### config.mk
export PLATFORM = ihp-sg13g2
export DESIGN_NAME = inst_fetch
export DESIGN_NICKNAME = d
export VERILOG_FILES = /design/src/rtl/cpu_pkg.sv /design/src/rtl/inst_fetch_pc_reg.sv /design/src/rtl/inst_fetch.sv
export SDC_FILE = /design/constraint.sdc
export NUM_CORES = 1
export LEC_CHECK = 0
export BUFFER_PORTS_ARGS = -buffer_cell sg13g2_buf_2
export CAP_MARGIN = 20
export CORE_MARGIN = 30
export CORE_UTILIZATION = 51
export CTS_CLUSTER_DIAMETER = 100
export DETAILED_ROUTE_END_ITERATION = 10
export GPL_TIMING_DRIVEN = 0
export PLACE_DENSITY = 0.81
export SLEW_MARGIN = 20
export SYNTH_ARGS = -nofsm -noshare
export SYNTH_HDL_FRONTEND = slang
export SYNTH_SLANG_ARGS = --single-unit
export TNS_END_PERCENT = 100
### constraint.sdc
create_clock -name Clk -period 1.2 [get_ports Clk]
set_input_delay 0.12 -clock Clk [delete_from_list [all_inputs] [get_ports Clk]]
set_output_delay 0.12 -clock Clk [all_outputs]
set_load 0.1 [all_outputs]
### src/rtl/cpu_pkg.sv
// Shared fetch-stage constants and the fetch state encoding.
package cpu_pkg;
  localparam int ADDR_W = 11;
  localparam int INST_W = 9;
  localparam int unsigned START_ADDR = 0;

  typedef enum logic [1:0] {IDLE, RUN, HALTED} fetch_state_e;
endpackage

### src/rtl/inst_fetch_pc_reg.sv
// Program counter: load has priority over increment; increment wraps modulo 2^ADDR_W.
module pc_reg #(
  parameter int              ADDR_W  = 11,
  parameter logic [ADDR_W-1:0] RST_VAL = '0
) (
  input  logic              clk,
  input  logic              rst_n,
  input  logic              load,
  input  logic [ADDR_W-1:0] load_val,
  input  logic              inc,
  output logic [ADDR_W-1:0] pc
);
  always_ff @(posedge clk or negedge rst_n) begin
    if (!rst_n)    pc <= RST_VAL;
    else if (load) pc <= load_val;
    else if (inc)  pc <= pc + ADDR_W'(1);
  end
endmodule

### src/rtl/inst_fetch.sv
// PC + instruction register stage in front of the instruction ROM.
// Optional: INST_FETCH_CYCLE_CNT_EN adds a saturating 16-bit RUN-cycle counter.
module inst_fetch
  import cpu_pkg::*;
#(
  parameter int          ADDR_W     = cpu_pkg::ADDR_W,
  parameter int          INST_W     = cpu_pkg::INST_W,
  parameter int unsigned START_ADDR = cpu_pkg::START_ADDR
) (
  input  logic              Clk,
  input  logic              Reset,
  input  logic              Start,
  input  logic [INST_W-1:0] InstIn,
  input  logic              Stall,
  input  logic              Branch,
  input  logic [ADDR_W-1:0] Target,
  input  logic              Halt,
  output logic [ADDR_W-1:0] InstAddress,
  output logic [INST_W-1:0] InstOut,
  output logic [ADDR_W-1:0] InstPC,
  output logic              InstValid,
  output logic              Done
`ifdef INST_FETCH_CYCLE_CNT_EN
  ,
  output logic [15:0]       CycleCount
`endif
);
  localparam logic [ADDR_W-1:0] START_PC = ADDR_W'(START_ADDR);

  fetch_state_e      state_q, state_d;
  logic              pc_load, pc_inc, ir_load, valid_d;
  logic [ADDR_W-1:0] pc_load_val, pc;

  pc_reg #(.ADDR_W(ADDR_W), .RST_VAL(START_PC)) u_pc (
    .clk      (Clk),
    .rst_n    (Reset),
    .load     (pc_load),
    .load_val (pc_load_val),
    .inc      (pc_inc),
    .pc       (pc)
  );

  always_comb begin
    state_d     = state_q;
    pc_load     = 1'b0;
    pc_load_val = START_PC;
    pc_inc      = 1'b0;
    ir_load     = 1'b0;
    valid_d     = InstValid;
    case (state_q)
      IDLE, HALTED: begin
        if (Start) begin
          state_d = RUN;
          pc_load = 1'b1;
        end
      end
      RUN: begin
        if (Halt) begin
          state_d = HALTED;
          valid_d = 1'b0;
        end else if (Branch) begin
          // wrong-path word on InstIn this cycle is dropped: one bubble
          pc_load     = 1'b1;
          pc_load_val = Target;
          valid_d     = 1'b0;
        end else if (!Stall) begin
          ir_load = 1'b1;
          pc_inc  = 1'b1;
          valid_d = 1'b1;
        end
      end
      default: state_d = IDLE;
    endcase
  end

  always_ff @(posedge Clk or negedge Reset) begin
    if (!Reset) begin
      state_q   <= IDLE;
      InstOut   <= '0;
      InstPC    <= '0;
      InstValid <= 1'b0;
    end else begin
      state_q   <= state_d;
      InstValid <= valid_d;
      if (ir_load) begin
        InstOut <= InstIn;
        InstPC  <= pc;
      end
    end
  end

  assign InstAddress = pc;
  assign Done        = (state_q == HALTED);

`ifdef INST_FETCH_CYCLE_CNT_EN
  always_ff @(posedge Clk or negedge Reset) begin
    if (!Reset)                               CycleCount <= '0;
    else if (state_q != RUN && Start)         CycleCount <= '0;
    else if (state_q == RUN && CycleCount != 16'hFFFF) CycleCount <= CycleCount + 16'd1;
  end
`endif
endmodule

==> metrics.md <==
| Metric | Value |
|---|---|
| Clock transition at path regs | 0.04 ns |
| Cts hold-fix bufs | 0 |
| CTS buffer count | 9 |
| Int Pwr | 0.00272 W |
| Nets | 270 |
| VDD IR max | 6.13 mV |
| Fin crit share | 0.947 |
| Sequential element share of the synthesized area | 0.550 |
| Routability Congestion | 0.522 |
| Slew Limit Fails | 0 |
| Via count | around 1.5k |
| Overall Power | ~0.0045 W |
| WL Metal2 | roughly 4300 µm |
| GRT Resource Usage Total | 0.0542 |
| Initial Util | 0.525 |
| Final WL | about 7500 µm |
| WL/cell | 30.2 µm |
| Fin util | 0.685 |
| Clock Power Share | 0.128 |
| Largest net degree at the start of global routing | 9 |
| Yosys reg bits | 34 |
| Compound-gate portion of the synthesized area | 0.143 |
| Share of post-route cells with drive strength above 1 | 0.357 |
| DRT Pass-1 Iters | 4 |
| Clock Path Buffers | 2 |
| DR DRC count | 0 |
| Prevailing post-synth register cell | dfrbpq_1 |
| Die H | 137 µm |
| Endpoint type of the worst setup path | flip-flop |
| # Taps | 0 |
| Slew @ Worst Pin | 0.365 ns |
| Final setup viols | 0 |
| HPWL Detailed | 5810 µm |
| Violation count after the first detailed-route iteration | 62 |
| Post-synthesis cell area | 0.00303 mm² |
| Slew HR | 0.854 |
| GR Overflow Total | 0 |
| Sw Ratio | 0.396 |
| CTS root buf | buf_4 |
| Pre-CTS setup slack | -0.317 ns |
| Simple-gate portion of the synthesized area | 0.149 |
| Vias in the first global route | 1,569 |
| DR WL Metal4 | 151 µm |
| Multiplexer share of the synthesized area | 0.102 |
| Inst Count DP | between 200 and 250 |
| Max Fclk | between 0.8 and 0.9 GHz |
| Count of non-filler cells in the finished layout | 249 |
| Port Buffers | 58 |
| Die area | between 0.015 and 0.02 mm² |
| Minimum clock period | around 1.1 ns |
| Area grow syn2layout | 30.6% |
| Syn avg cell area | 19.2 µm² |
| Core Rows | 20 |
| Largest family of logic cells by synthesized area | simple AND/OR/NAND/NOR gates |
| TritonCTS clock tree | done |
| CP arrival | around 1.2 ns |
| Clock Skew | roughly 0.0038 ns |
| Drt via density | 6.05 |
| Fin Hold WS | 0.0801 ns |
| Max_cap viols | 0 |
| TritonCTS Sinks | 34 |
| Ant diodes | 0 |
| Pwr/cell area | 1140 mW/mm² |
| Max-fanout violation count | 0 |
| Critical Path RT | approximately 1.3 ns |
| Antenna-violating nets left | 0 |
| Fill count | roughly 280 |
| XOR/XNOR share of the synthesized area | 0.00480 |
| Library cells used by synthesis | 27 |
| Ys Warns | 1 |
| Final hold vios | 0 |
| First-pass GRT wire length | about 11,000 µm |
| Worst skew pair latency | 0.22 ns |
| Synthesized instance count | roughly 160 |
| Comb power frac | 0.404 |
| Core Area | between 0.005 and 0.006 mm² |
| Sequential power share | 0.467 |
| RSZ-0062 raised after global routing | false |
| WL Metal3 | 3050 µm |
| Initial antenna violation count | 0 |
| IO Count | 59 |
| Status | complete, no violations |
| Min setup slack post-route | 0.0637 ns |
| Die Span X | about 140 µm |
| Kind of start point of the critical path | flip-flop |
| Pleak | 140 nW |
| Critical path type | flip-flop to flip-flop |
| Syn_nets | approximately 180 |
| Crit Path Max Fanout | 8 |
| Net switching power | 0.00178 W |
| Hold Crit Class | primary input to flip-flop |
| CTS H-tree depth | 3 |
[kinds of logic after synthesis]
kind of cell / Yosys count
AO/OA/AOI/OAI: 37
XOR/XNOR: 1
buffers and inverters: 18
flip-flops: 34
multiplexers: 17
AND/OR/NAND/NOR: 51
[area by class of cell]
cell class                      instances  area (µm²)  area share
Multi-Input combinational cell        106        1210       0.307
Buffer                                  8         109      0.0275
Inverter                               10        54.4      0.0138
Sequential cell                        34        1680       0.424
Timing Repair Buffer                   75         729       0.184
Clock inverter                          6        32.7     0.00826
Clock buffer                           10         138      0.0349
[cells in the mapped netlist, types with 3 or more instances]
cell type | count | area [µm²]
dfrbpq_1 | 34 | 1670
mux2_1 | 17 | 308
nand2_1 | 17 | 123
o21ai_1 | 15 | 136
a221oi_1 | 13 | 189
inv_1 | 10 | 54.4
a21o_1 | 6 | 76.2
nor3_1 | 6 | 54.4
nand4_1 | 5 | 54.4
nand3_1 | 4 | 36.3
nor2_1 | 4 | 29.0
and2_1 | 3 | 27.2
buf_4 | 3 | 43.5
nor2b_1 | 3 | 27.2
[worst max-delay path: stages, from the launching register on]
cell      delay, ns
dfrbpq_2       0.20
nor2b_2        0.11
buf_8          0.08
buf_8          0.08
and2_1         0.10
buf_1          0.13
buf_8          0.11
a221oi_1       0.08
a221oi_1       0.11
[power groups by stage]
stage | sequential [W] | combinational [W] | clock, W
finish | 0.00210 | 0.00182 | 0.000576
global route | 0.00213 | 0.00189 | 0.000639
CTS | 0.00210 | 0.00180 | 0.000591
detailed placement | 0.00212 | 0.00177 | 0
global placement | 0.00211 | 0.00174 | 0
floorplan | 0.00314 | 0.000327 | 0
[path summary, 6_finish.rpt]
check	from	cells past startpoint	slack, ns	end
setup / recovery	state_q[0]$_DFFE_PN0P_	8	0.06	u_pc.pc[7]$_DFFE_PN0P_
hold / removal	Target[1]	3	0.08	u_pc.pc[1]$_DFFE_PN0P_
setup reg to reg	state_q[0]$_DFFE_PN0P_	8	0.06	u_pc.pc[7]$_DFFE_PN0P_
hold reg to reg	InstPC[2]$_DFFE_PN0P_	2	0.28	InstPC[2]$_DFFE_PN0P_
max in group asynchronous	Reset	4	0.40	InstPC[4]$_DFFE_PN0P_
min in group asynchronous	Reset	2	0.25	u_pc.pc[3]$_DFFE_PN0P_
[per-stage QoR]
step | cell area, µm² | TNS, ns
global placement | 3560 | 0
global route | 3950 | 0
finish | 3950 | 0
CTS | 3890 | 0
floorplan | 3040 | -0.0253
detailed placement | 3660 | -3.98
[cells in the final DEF, fill, tap and decap left out]
cell type and n:
inv_1 16, and3_1 1, dfrbpq_1 28, mux2_1 17, or2_2 1, nand2b_2 1, buf_4 13, nand4_1 5
and2_1 3, nand2b_1 2, nor2b_1 2, a221oi_1 13, dfrbpq_2 6, nand3_1 4, buf_8 6, nand2_1 16
nor3_1 6, a21oi_1 1, or2_1 1, nand2_2 1, xnor2_1 1, nor4_1 2, buf_1 14, nor2b_2 1
nor2_1 4, o21ai_1 15, a22oi_1 2, buf_2 60, or3_1 1, a21o_1 6
[metal layers]
layer	share of wire	GRT usage	vias up
Metal1	-	-	782
Metal2	0.57	0.144	696
Metal3	0.41	0.0802	28
Metal4	0.020	0	0
Metal5	0	0	-
[repair_timing]
action / in CTS / in global routing
pin swaps: 3 / 3
resized for setup: 14 / 4
setup buffers: 0 / 3
endpoints found under the setup margin: 26 / 13
Power figures use the tool's default switching activity.
